$ cat src/rtl/fifo_arb_pkg.sv
// Shared types and constants for the FIFO write arbiter.
package fifo_arb_pkg;

  localparam int FIFO_DEPTH = 8;
  localparam int DATA_W     = 8;
  localparam int CNT_W      = 4;

  typedef enum logic {
    IDLE  = 1'b0,
    GRANT = 1'b1
  } arb_state_e;

endpackage

$ cat src/rtl/fifo_wr_arbiter_rr_pick.sv
// Combinational round-robin picker: searches upward from last_idx+1, wrapping.
module rr_pick
  import fifo_arb_pkg::*;
#(
  parameter int NUM_REQ = 4,
  parameter int IDX_W   = 2
) (
  input  logic [NUM_REQ-1:0] req,
  input  logic [IDX_W-1:0]   last_idx,
  output logic [NUM_REQ-1:0] winner_oh,
  output logic [IDX_W-1:0]   winner_idx,
  output logic               valid
);

  logic [IDX_W-1:0] k;

  // First set request after the previous winner takes the grant.
  always_comb begin
    winner_oh  = '0;
    winner_idx = '0;
    valid      = 1'b0;
    k          = '0;
    for (int i = 1; i <= NUM_REQ; i++) begin
      k = IDX_W'((int'(last_idx) + i) % NUM_REQ);
      if (!valid && req[k]) begin
        valid         = 1'b1;
        winner_oh[k]  = 1'b1;
        winner_idx    = k;
      end
    end
  end

endmodule

$ cat src/rtl/fifo_wr_arbiter.sv
// Round-robin, packet-granular arbiter in front of the 8-entry FIFO write port.
//
// state | meaning
// IDLE  | no grant; waiting for a request with enough FIFO space
// GRANT | one producer owns the write port until last, burst cap or abandon
module fifo_wr_arbiter
  import fifo_arb_pkg::*;
#(
  parameter int NUM_REQ   = 4,
  parameter int MAX_BURST = 4,
  parameter int MIN_SPACE = 2
) (
  input  logic                      clk,
  input  logic                      rst,
  input  logic [NUM_REQ-1:0]        req,
  input  logic [NUM_REQ-1:0]        last,
  input  logic [DATA_W*NUM_REQ-1:0] data,
  output logic [NUM_REQ-1:0]        gnt,
  output logic [NUM_REQ-1:0]        ack,
  output logic                      busy,
  output logic                      fifo_wr_en,
  output logic [DATA_W-1:0]         fifo_data,
  input  logic                      fifo_full,
  input  logic [CNT_W-1:0]          fifo_words
);

  localparam int IDX_W = $clog2(NUM_REQ);
  // Highest occupancy that still leaves MIN_SPACE free entries.
  localparam logic [CNT_W:0]   WORDS_LIMIT = (CNT_W+1)'(FIFO_DEPTH - MIN_SPACE);
  localparam logic [CNT_W-1:0] BURST_LAST  = CNT_W'(MAX_BURST - 1);

  arb_state_e         state_q, state_d;
  logic [NUM_REQ-1:0] gnt_q, gnt_d;
  logic               busy_q, busy_d;
  logic [IDX_W-1:0]   ptr_q, ptr_d;
  logic [CNT_W-1:0]   burst_q, burst_d;

  logic [NUM_REQ-1:0] pick_oh;
  logic [IDX_W-1:0]   pick_idx;
  logic               pick_valid;
  logic               space_ok;
  logic               req_g;
  logic               last_g;

  rr_pick #(
    .NUM_REQ (NUM_REQ),
    .IDX_W   (IDX_W)
  ) u_rr_pick (
    .req        (req),
    .last_idx   (ptr_q),
    .winner_oh  (pick_oh),
    .winner_idx (pick_idx),
    .valid      (pick_valid)
  );

  assign space_ok = ({1'b0, fifo_words} <= WORDS_LIMIT);
  // gnt_q is one-hot, so masking and OR-reducing selects the granted lane.
  assign req_g    = |(req & gnt_q);
  assign last_g   = |(last & gnt_q);

  // Acknowledge the granted lane whenever the FIFO can take a word.
  always_comb begin
    ack = '0;
    if (state_q == GRANT) begin
      ack = gnt_q & req & {NUM_REQ{~fifo_full}};
    end
  end

  assign fifo_wr_en = |ack;

  // Steer the granted lane to the FIFO; zero when nobody holds the grant.
  always_comb begin
    fifo_data = '0;
    for (int i = 0; i < NUM_REQ; i++) begin
      if (gnt_q[i]) begin
        fifo_data = data[DATA_W*i +: DATA_W];
      end
    end
  end

  // FSM next-state: issue grants in IDLE, release on last, burst cap or abandon.
  always_comb begin
    state_d = state_q;
    gnt_d   = gnt_q;
    busy_d  = busy_q;
    ptr_d   = ptr_q;
    burst_d = burst_q;
    case (state_q)
      IDLE: begin
        if (pick_valid && !fifo_full && space_ok) begin
          state_d = GRANT;
          gnt_d   = pick_oh;
          busy_d  = 1'b1;
          ptr_d   = pick_idx;
          burst_d = '0;
        end
      end
      GRANT: begin
        if (!req_g) begin
          state_d = IDLE;
          gnt_d   = '0;
          busy_d  = 1'b0;
        end else if (fifo_wr_en) begin
          burst_d = burst_q + 1'b1;
          if (last_g || (burst_q == BURST_LAST)) begin
            state_d = IDLE;
            gnt_d   = '0;
            busy_d  = 1'b0;
          end
        end
      end
      default: begin
        state_d = IDLE;
        gnt_d   = '0;
        busy_d  = 1'b0;
      end
    endcase
  end

  // State registers; pointer resets to the top index so lane 0 wins first.
  always_ff @(posedge clk or posedge rst) begin
    if (rst) begin
      state_q <= IDLE;
      gnt_q   <= '0;
      busy_q  <= 1'b0;
      ptr_q   <= IDX_W'(NUM_REQ - 1);
      burst_q <= '0;
    end else begin
      state_q <= state_d;
      gnt_q   <= gnt_d;
      busy_q  <= busy_d;
      ptr_q   <= ptr_d;
      burst_q <= burst_d;
    end
  end

  assign gnt  = gnt_q;
  assign busy = busy_q;

endmodule
$ cat config.mk
export PLATFORM = ihp-sg13g2
export DESIGN_NAME = fifo_wr_arbiter
export DESIGN_NICKNAME = d
export VERILOG_FILES = /design/src/rtl/fifo_arb_pkg.sv /design/src/rtl/fifo_wr_arbiter_rr_pick.sv /design/src/rtl/fifo_wr_arbiter.sv
export SDC_FILE = /design/constraint.sdc
export NUM_CORES = 1
export LEC_CHECK = 0
export BUFFER_PORTS_ARGS = -buffer_cell sg13g2_buf_2
export CORE_UTILIZATION = 40
export CTS_CLUSTER_DIAMETER = 60
export DETAILED_ROUTE_END_ITERATION = 7
export PLACE_DENSITY_LB_ADDON = 0.08
export SYNTH_ARGS = -nofsm -noshare
export SYNTH_HDL_FRONTEND = slang
export SYNTH_HIERARCHICAL = 1
export SYNTH_SLANG_ARGS = --single-unit
export TNS_END_PERCENT = 30
$ cat constraint.sdc
create_clock -name clk -period 2.5 [get_ports clk]
set_clock_uncertainty 0.15 [all_clocks]
set_input_delay 0.75 -clock clk [delete_from_list [all_inputs] [get_ports clk]]
set_output_delay 0.75 -clock clk [all_outputs]
set_load 0.01 [all_outputs]
Word level (Yosys, flattened, before mapping). Index checks and enable logic that the tools add are counted.

Reductions and logical operators: 20. Bitwise logic cells: 8. $add $sub $neg: 5. Muxes and demuxes: 52. Equality and inequality tests: 6. Magnitude comparators: 9.

Operators with widths (number): $mux W4 (12); $mux W8 (4); $mux W1 (20); $pmux W4 S2 (2); $and A4 B4 Y4 (3); $lt A2 B3 Y1 const B (4); $or A4 B4 Y4 (3); $reduce_or A4 Y1 (3); $logic_and A1 B1 Y1 (9); $bmux W1 S2 (4); $demux W1 S2 (4); $ge A2 B1 Y1 const B (4); $mux W2 (4); $reduce_and A3 Y1 (2); $add A2 B1 Y2 const B (2); $add A2 B2 Y2 const B (2); $add A4 B1 Y4 const B (1); $eq A4 B2 Y1 const B (1); $le A4 B3 Y1 const B (1); $logic_not A1 Y1 (4); $ne A2 B2 Y1 const B (2); $pmux W1 S2 (2); $ne A3 B2 Y1 const B (1); $ne A3 B3 Y1 const B (1); other kinds (4) (5).

Register bits: 12. Bits of input ports: 47. Logic and storage cells: 105. Output and inout bits: 18.

Depth between registers and ports, before layout. Gate-level depths: netlist of the first run.

Word-level depth: 17. Depth in mapped cells: 7. Gate-level depth less buffers: 6.

By module. The synthesis of the first run kept the hierarchy.

Modules (own cells, without submodules): fifo_wr_arbiter (sequential area each 587.9 um^2, area each 1750.4 um^2, cells an instance 123, instances 1); rr_pick (sequential area each 0.0 um^2, area each 342.9 um^2, cells an instance 37, instances 1).

Worst setup path before layout of the first run. OpenSTA, ideal clock, no wires.

Kind: input to output. Start point: input port data[0]. End point: output port fifo_data[0]. Buffers on the path: 0. Cell stages on the path: 4. Path slack: 0.503 ns. Arrival: 1.097 ns. Required time: 1.600 ns. Cell sequence: nor2b_1 -> a22oi_1 -> o21ai_1 -> mux2_1.

Longest elaborated chain between the ends: 4.

RTL lines: start: declaration (line fifo_wr_arbiter.sv:17) `input logic [DATA_W*NUM_REQ-1:0] data,`; $mux W8 (4 in a row) (line fifo_wr_arbiter.sv:75) `if (gnt_q[i]) begin`; end: declaration (line fifo_wr_arbiter.sv:22) `output logic [DATA_W-1:0] fifo_data,`.

No other way between the ends.

Worst setup path in the final report of the first run.
Start point: input port fifo_full. End point: output port fifo_wr_en.

Longest elaborated chain between the ends: 4.

RTL lines: start: declaration (line fifo_wr_arbiter.sv:23) `input logic fifo_full,`; $not A1 Y1 (line fifo_wr_arbiter.sv:65) `ack = gnt_q & req & {NUM_REQ{~fifo_full}};`; $and A4 B4 Y4 (line fifo_wr_arbiter.sv:65); $mux W4 (line fifo_wr_arbiter.sv:64) `if (state_q == GRANT) begin`; $reduce_or A4 Y1 (line fifo_wr_arbiter.sv:69) `assign fifo_wr_en = |ack;`; end: declaration (line fifo_wr_arbiter.sv:21) `output logic fifo_wr_en,`.

No other way between the ends.

==> results of run 1 <==
## power by group through the flow
stage / registers, W / clock network, W / logic [W]
global placement: 0.000373 / 0 / 0.000374
finish: 0.000370 / 0.0000857 / 0.000382
CTS: 0.000371 / 0.0000859 / 0.000384
detailed placement: 0.000375 / 0 / 0.000382
global route: 0.000378 / 0.0000950 / 0.000426
floorplan: 0.000359 / 0 / 0.000264
## placed cells by master (no fill, tap or decap), drive strengths merged
master and instances:
a21o 8, a21oi 8, a221oi 2, a22oi 14, and2 2, and3 1, and4 5, buf 81
dfrbpq 12, inv 12, mux2 14, nand2 20, nand2b 3, nand3 6, nand3b 3, nor2 13
nor2b 10, nor3 1, o21ai 17
## routing by layer
layer | vias to the layer above | routed length (um)
Metal1 | 720 | -
Metal4 | 0 | 64
Metal3 | 14 | 2374
Metal2 | 603 | 3098
Metal5 | - | 0
## worst paths after layout
path                                     endpoint  slack [ps]  cells past startpoint
setup / recovery                       fifo_wr_en         330                      5
hold / removal                   busy$_DFFE_PP0P_         160                      2
setup reg to reg               gnt[3]$_DFFE_PP0P_        1180                      5
hold reg to reg                  busy$_DFFE_PP0P_         160                      2
max in group asynchronous  burst_q[3]$_DFFE_PP0P_        1190                      3
min in group asynchronous    ptr_q[1]$_DFFE_PP1P_         700                      2
## cell families after synthesis
family                 count (synthesis)  share of synthesized area [%]
AO/OA/AOI/OAI                         49                          24.42
buffers and inverters                 21                          7.714
flip-flops                            12                          28.08
multiplexers                          14                          12.22
AND/OR/NAND/NOR                       64                          27.56
## stage by stage
step	utilization (%)	cells	hold WS, ps
after detailed placement	54.81	229	150.1
after global placement	54.81	229	145.9
after global routing	55.70	232	195.9
after CTS	55.70	232	163.6
final	55.70	232	159.4
after floorplan	-	160	131.4
## synthesized netlist by cell type (all sizes together)
cell type   n  area [um^2]
nor3        1        9.072
o21ai      17        154.2
nand3       6        54.43
and3        1        12.70
nor2       13        94.35
a21oi       8        72.58
mux2       14        255.8
and4        5        72.58
a221oi      2        29.03
nor2b      10        90.72
and2        2        19.96
a22oi      14        151.9
a21o        8        103.4
dfrbpq     12        587.9
nand2b      3        32.66
inv        12        70.76
nand3b      3        38.10
buf         9        90.72
nand2      20        152.4
## worst max-delay path: stages
cell and delay (ps):
buf_2 70, nand2b_2 140, a21o_2 190, inv_4 40, buf_2 80
## registers in the layout (all words and copies together), names as in the netlist
| register | cells |
|---|---|
| burst_q | 4 |
| gnt | 4 |
| ptr_q | 2 |
| busy | 1 |
| state_q | 1 |
## area by class of cell
type	instances	area share, %
timing repair buffer	78	25.00
clock buffer	3	1.596
multi-input combinational	127	49.27
sequential	12	21.54
inverter	12	2.593
==> impl_metrics.toml, run 1 <==
[final_layout]
antenna_cells = 0
ff_latch_area_um2 = 587.9
layout-drive-gt1-share_pct = 31.90
multi_input_area_um2 = 1344
num-fill-cells = 301
final_cell_area_um2 = 2729
fin_nets = 281
syn_to_final_growth_pct = 30.33

[floorplanning]
rows = 18
core_um2 = 4899
dieWidth_um = 107.4
fp.dieH_um = 107.4
io_pins = 65
start_util_pct = 42.74
n_tap_cell = 0
die-area_um2 = 11520

[placement]
gp_congestion = 0.5043
portBuffers = 64
preCtsSetupSlack_ps = 326.2
placed_cell_area_um2 = 2685
dp_hpwl_um = 4751

[global_routing]
antenna_found_initial = 0
metal2_usage_pct = 17.25
grt_max_degree = 9
use_metal3_pct = 10.35
track_usage_pct = 6.728
metal4_usage_pct = 0.1704
grt_pass1_vias = 1335
overflow = 0
grt.busiest_layer = "Metal2"
grt_pass1_wl_um = 8719

[critical_path]
start_kind = "input port"
arrival_ps = 1270
critical_path_required_ps = 1600
cp-startpoint = "fifo_full"
crit_path_max_fanout = 6
setup.worst_path.end_class = "primary output"
critical_path_class = "in2out"
timing.rr.start = "gnt[1]$_DFFE_PP0P_"

[clocking]
cts_resized = 0
cts_max_level = 1
clk_pin_slew_worst_paths_ps = 50
cts_hold_repair.buffers = 0
numCtsBuffers = 3
cts_tree = "built"
ctsLongestPathBuffers = 2
insertion_delay_ps = 170
clock_sinks = 12
clock_tree.root_cell = "buf_4"
postCtsSetupBuffers = 0

[timing]
relSlewSlack_pct = 90.58
setup_tns_ps = 0
fmax_ghz = 0.4598
slew_viol_final = 0
rsz0062_at_grt = "false"
fin_ws_ps = 325.1
fin_crit_sh_pct = 87.00
worst_pin_slew_ps = 236.3
setup_viol = 0
finalCriticalPeriod_ps = 2175
drv_fanout = 0
final_hold_viol_count = 0

[pwr]
p_comb_share_pct = 45.6
irDropWorstVdd_mv = 7.592
p_per_area_nw_per_um2 = 307.1
switchingPower_w = 0.0002751
p_int_w = 0.0005628
switching_share_pct = 32.83
power_frac_seq_pct = 44.1
pwr-share-clk_pct = 10.2
p_leak_nw = 147.7
p_total_w = 0.0008380

[flow_run]
drv_cap = 0

[logic_synthesis]
syn-num-nets = 207
ys.warnings.count = 4
synth_cell_types = 27
ys_seq_area_share_pct = 28.08
synth-seq-cells = 12
synth_cells = 160
avgSynthCellArea_um2 = 13.09
syn_area_um2 = 2094

[detailed_routing]
drc_errors = 0
wl_per_cell_um = 23.87
routed_wl_um = 5537
antenna_left = 0
vias = 1337
first_pass_iters = 4
via_per_inst = 5.763
drtIter0Drc = 99

[hold_path]
hp-start = "busy$_DFFE_PP0P_"
hp-class = "reg2reg"

[status]
outcome = "completed"
Power figures use the tool's default switching activity.
==> run 2, diff against run 1 <==
==> constraint.sdc (replaced) <==
create_clock -name clk -period 2 [get_ports clk]
set_clock_uncertainty 0.15 [all_clocks]
set_input_delay 0.6 -clock clk [delete_from_list [all_inputs] [get_ports clk]]
set_output_delay 0.6 -clock clk [all_outputs]
set_load 0.01 [all_outputs]
==> run 2 against run 1 <==
  * Combinational power rose by 27%
  * Wire length grew 4.1%
  * Clock power increased by 18%
  * Clock-buffer cell count unchanged
  * Design area up 0.66%
  * Die area is the same
  * Sequential share of layout area decreased by 0.14 points
  * First-iteration DRC count grew 3.0%
  * Core utilization is 0.37 points higher
  * Highest routed layer unchanged
  * Global-route usage is 0.29 points higher
  * Largest cell class unchanged
  * Sequential power rose by 25%
  * Non-clock buffer count rose by 2
==> impl_metrics.toml, run 2 (synthesized netlist as in run 1, its figures left out) <==
[timing]
finalCriticalPeriod_ps = 1878
setup_tns_ps = 0
slew_viol_final = 0
final_hold_viol_count = 0
setup_viol = 0
drv_fanout = 0
worst_pin_slew_ps = 239.4
fmax_ghz = 0.5326
fin_ws_ps = 122.5
fin_crit_sh_pct = 93.88
relSlewSlack_pct = 90.45
rsz0062_at_grt = "false"

[clocking]
cts_hold_repair.buffers = 0
postCtsSetupBuffers = 0
clock_sinks = 12
ctsLongestPathBuffers = 2
cts_resized = 0
cts_max_level = 1
clk_pin_slew_worst_paths_ps = 40
cts_tree = "built"
clock_tree.root_cell = "buf_4"
insertion_delay_ps = 170
numCtsBuffers = 3

[floorplanning]
die-area_um2 = 11520
io_pins = 65
rows = 18
dieWidth_um = 107.4
core_um2 = 4899
n_tap_cell = 0
fp.dieH_um = 107.4
start_util_pct = 42.74

[critical_path]
start_kind = "input port"
max_stage_delay_ps = 120
critPathSlowestCell = "mux2_1"
crit_path_max_fanout = 1
path_delay_family = "compound AO/OA/AOI/OAI gates"
crit_chain = "buf_2 > nor2b_1 > a22oi_1 > o21ai_1 > mux2_1 > buf_2"
critical_path_class = "in2out"
arrival_ps = 1130
critical_path_required_ps = 1250
crit_top_cell = "buf_2"
crit_buf_inv = 2
setup.worst_path.end_class = "primary output"

[detailed_routing]
drtIter0Drc = 102
antenna_left = 0
first_pass_iters = 4
drc_errors = 0
via_per_inst = 5.850
vias = 1369
routed_wl_um = 5765
wl_per_cell_um = 24.64

[global_routing]
antenna_found_initial = 0
overflow = 0
track_usage_pct = 7.015
grt_pass1_wl_um = 8985
grt_pass1_vias = 1396
grt_max_degree = 9

[placement]
preCtsSetupSlack_ps = 131.5
gp_congestion = 0.5098
portBuffers = 64
dp_hpwl_um = 4931

[pwr]
irDropWorstVdd_mv = 4.138
p_per_area_nw_per_um2 = 381.4
p_total_w = 0.001048
p_leak_nw = 146.1

[final_layout]
fin_nets = 283
num-fill-cells = 299
antenna_cells = 0
layout-drive-gt1-share_pct = 32.48
layout_commonest_cell = "buf_2"
syn_to_final_growth_pct = 31.20
layout_common_cells = "buf_2, nand2_1, o21ai_1"

[status]
outcome = "completed"

[hold_path]
hp-class = "reg2reg"

[flow_run]
drv_cap = 0
## run 2: tightest hold or removal path, stage by stage, from the launching register on
cell      delay, ps
dfrbpq_1        190
nand3_1          40
nand2_1          40
## run 2: metal layers
layer / up-vias / global-route usage (%) / share of wire [%] / wire [um]
Metal5: - / 0 / 0 / 0
Metal4: 0 / 0 / 1.8 / 102
Metal3: 22 / 10.71 / 44 / 2511
Metal2: 623 / 18.27 / 55 / 3152
Metal1: 724 / - / - / -
## run 2: final cells by class
class,count,area [um^2],area share [%]
Clock buffer,3,43.55,1.585
Inverter,12,70.76,2.576
Sequential cell,12,587.9,21.40
Multi-Input combinational cell,127,1344,48.94
Timing Repair Buffer,80,700.4,25.50
## run 2: path summary, 6_finish.rpt
check,startpoint,endpoint,slack (ps),depth (start not counted)
setup / recovery,data[3],fifo_data[3],120,6
hold / removal,busy$_DFFE_PP0P_,busy$_DFFE_PP0P_,160,2
setup reg to reg,gnt[2]$_DFFE_PP0P_,gnt[3]$_DFFE_PP0P_,730,5
hold reg to reg,busy$_DFFE_PP0P_,busy$_DFFE_PP0P_,160,2
max in group asynchronous,rst,gnt[0]$_DFFE_PP0P_,840,3
min in group asynchronous,rst,burst_q[2]$_DFFE_PP0P_,570,2
## run 2: stage by stage
stage	utilization, %	hold WS (ps)	cells	cell area, um^2
after floorplan	-	131.4	160	2094
after global placement	55.19	145.8	231	2703
after detailed placement	55.19	143.0	231	2703
after CTS	56.07	157.3	234	2747
after global routing	56.07	178.4	234	2747
final	56.07	156.7	234	2747
## run 2: power by group
part	internal (W)	switching (W)
registers	0.000411	0.0000501
clock network	0.0000551	0.0000454
logic	0.000240	0.000245
total	0.000707	0.000341
==> run 3, diff against run 2 <==
--- a/config.mk
+++ b/config.mk
@@ -12,6 +12,5 @@
 export PLACE_DENSITY_LB_ADDON = 0.08
 export SYNTH_ARGS = -nofsm -noshare
 export SYNTH_HDL_FRONTEND = slang
-export SYNTH_HIERARCHICAL = 1
 export SYNTH_SLANG_ARGS = --single-unit
 export TNS_END_PERCENT = 30
==> run 3 against run 2 <==
  * Clock power grew 5%
  * Combinational power shrank 19%
  * Die area shrank 3.7%
  * Wire length shrank 5.2%
  * Via count grew 1.6%
  * Clock-buffer cell count is the same
  * Cell count shrank 1.7%
  * Sequential power shrank 4%
  * Critical path depth shrank 2
  * Fmax grew 3.0%
  * Hold slack gained 7.0 ps
  * Area after synthesis shrank 5.5%
  * Critical endpoint is now ack[0]
==> impl_metrics.toml, run 3 <==
[critical_path]
critical_path_class = "in2out"
timing.rr.start = "state_q$_DFF_PP0_"
start_kind = "input port"
reg2regPathDepth = 6
crit_path_max_fanout = 5
critical_path_required_ps = 1250
setup.worst_path.end_class = "primary output"
reg2reg_to = "burst_q[1]$_DFFE_PP0P_"
timing.reg2reg.setup_slack_ps = 780
arrival_ps = 1070

[logic_synthesis]
synthTopCellsByCount = "o21ai_1, a21oi_1, nand2_1"
synthMostInstantiatedCell = "o21ai_1"
ys_seq_area_share_pct = 29.71
synth-seq-cells = 12
syn-num-nets = 206
yosysTopAreaCell = "dfrbpq_1"
synth_top_area_share_pct = 29.71
synth_cells = 159
syn_area_um2 = 1980
ys.flop_type = "dfrbpq_1"
synth_cell_types = 28
synth_area_leaders = "dfrbpq_1, o21ai_1, a22oi_1"
avgSynthCellArea_um2 = 12.45
ys.warnings.count = 1

[hold_path]
hold_depth = 2
hp-start = "busy$_DFFE_PP0P_"
hp-class = "reg2reg"
min_to = "busy$_DFFE_PP0P_"

[final_layout]
layout_common_cells = "buf_2, o21ai_1, nand2_1, a21oi_1"
fin_util_pct = 54.03
layout-drive-gt1-share_pct = 30.87
syn_to_final_growth_pct = 30.16
num-fill-cells = 297
layout_commonest_cell = "buf_2"
final_cell_area_um2 = 2576
fin_nets = 279
antenna_cells = 0

[detailed_routing]
wl_metal3_um = 2433
first_pass_iters = 4
wl_per_cell_um = 23.76
drtIter0Drc = 79
wl_metal2_um = 2841
via_per_inst = 6.048
drc_errors = 0
route.metal4.wl_um = 190
routed_wl_um = 5464
vias = 1391
antenna_left = 0

[floorplanning]
fp.dieH_um = 105.3
core_um2 = 4768
rows = 18
dieWidth_um = 105.3
die-area_um2 = 11100
io_pins = 65
start_util_pct = 41.51
n_tap_cell = 0

[global_routing]
antenna_found_initial = 0
grt_max_degree = 9
grt_pass1_vias = 1377
grt_pass1_wl_um = 8395
track_usage_pct = 6.746
overflow = 0

[pwr]
p_per_area_nw_per_um2 = 365.4
irDropWorstVdd_mv = 8.386
p_leak_nw = 146.8

[timing]
fin_crit_sh_pct = 91.17
setup_tns_ps = 0
setup_viol = 0
fin_ws_ps = 176.6
fmax_ghz = 0.5484
final_hold_viol_count = 0
relSlewSlack_pct = 87.24
worst_pin_slew_ps = 320.0
rsz0062_at_grt = "false"
finalCriticalPeriod_ps = 1823
slew_viol_final = 0
drv_fanout = 0
whs_ps = 163.7

[clocking]
insertion_delay_ps = 170
numCtsBuffers = 3
cts_tree = "built"
postCtsSetupBuffers = 0
clk_pin_slew_worst_paths_ps = 50
clock_tree.root_cell = "buf_4"
cts_max_level = 1
clock_sinks = 12
cts_resized = 0
cts_hold_repair.buffers = 0
ctsLongestPathBuffers = 2

[placement]
portBuffers = 64
gp_congestion = 0.4959
preCtsSetupSlack_ps = 163.1
placed_cell_area_um2 = 2533
dp_hpwl_um = 4652

[flow_run]
drv_cap = 0

[status]
outcome = "completed"
run 3: final cells by class:
class	count	area [um^2]	share of cell area [%]
multi-input combinational	122	1181	45.84
timing repair buffer	78	682.2	26.48
clock buffer	3	43.55	1.690
inverter	15	81.65	3.169
sequential	12	587.9	22.82
run 3: cell families after synthesis:
logic type / Yosys count / synth area share, %
XOR/XNOR: 2 / 1.467
buffers and inverters: 25 / 10.64
flip-flops: 12 / 29.71
AO/OA/AOI/OAI: 58 / 29.49
multiplexers: 1 / 0.9169
AND/OR/NAND/NOR: 61 / 27.78
run 3: how the worst max path moves through the flow:
stage	start	to	slack, ps
final	fifo_full	ack[0]	180
after global routing	gnt[0]$_DFFE_PP0P_	fifo_data[5]	50
after CTS	fifo_full	fifo_wr_en	160
after detailed placement	fifo_full	fifo_wr_en	160
after global placement	fifo_full	ack[0]	160
after floorplan	req[2]	ack[2]	310
run 3: layer usage:
| layer | up-vias | track usage, % | share of wire, % |
|---|---|---|---|
| Metal2 | 631 | 17.26 | 52 |
| Metal1 | 717 | - | - |
| Metal5 | - | 0 | 0 |
| Metal3 | 43 | 10.51 | 45 |
| Metal4 | 0 | 0.04427 | 3.5 |
run 3: power breakdown:
| group | total [W] | internal [W] | switching (W) |
|---|---|---|---|
| Sequential | 0.000443 | 0.000395 | 0.0000478 |
| Combinational | 0.000393 | 0.000173 | 0.000220 |
| Clock | 0.000106 | 0.0000552 | 0.0000508 |
run 3: per-stage QoR:
stage                     std cells  total power (W)
final                           230        0.0009415
after global routing            230         0.001001
after CTS                       230        0.0009424
after detailed placement        227        0.0008360
after global placement          227        0.0008261
after floorplan                 159        0.0006948
run 3: critical path, cell delays in order:
cell and delay, ps:
buf_2 70, nand2b_1 160, nor3_1 130, buf_2 120
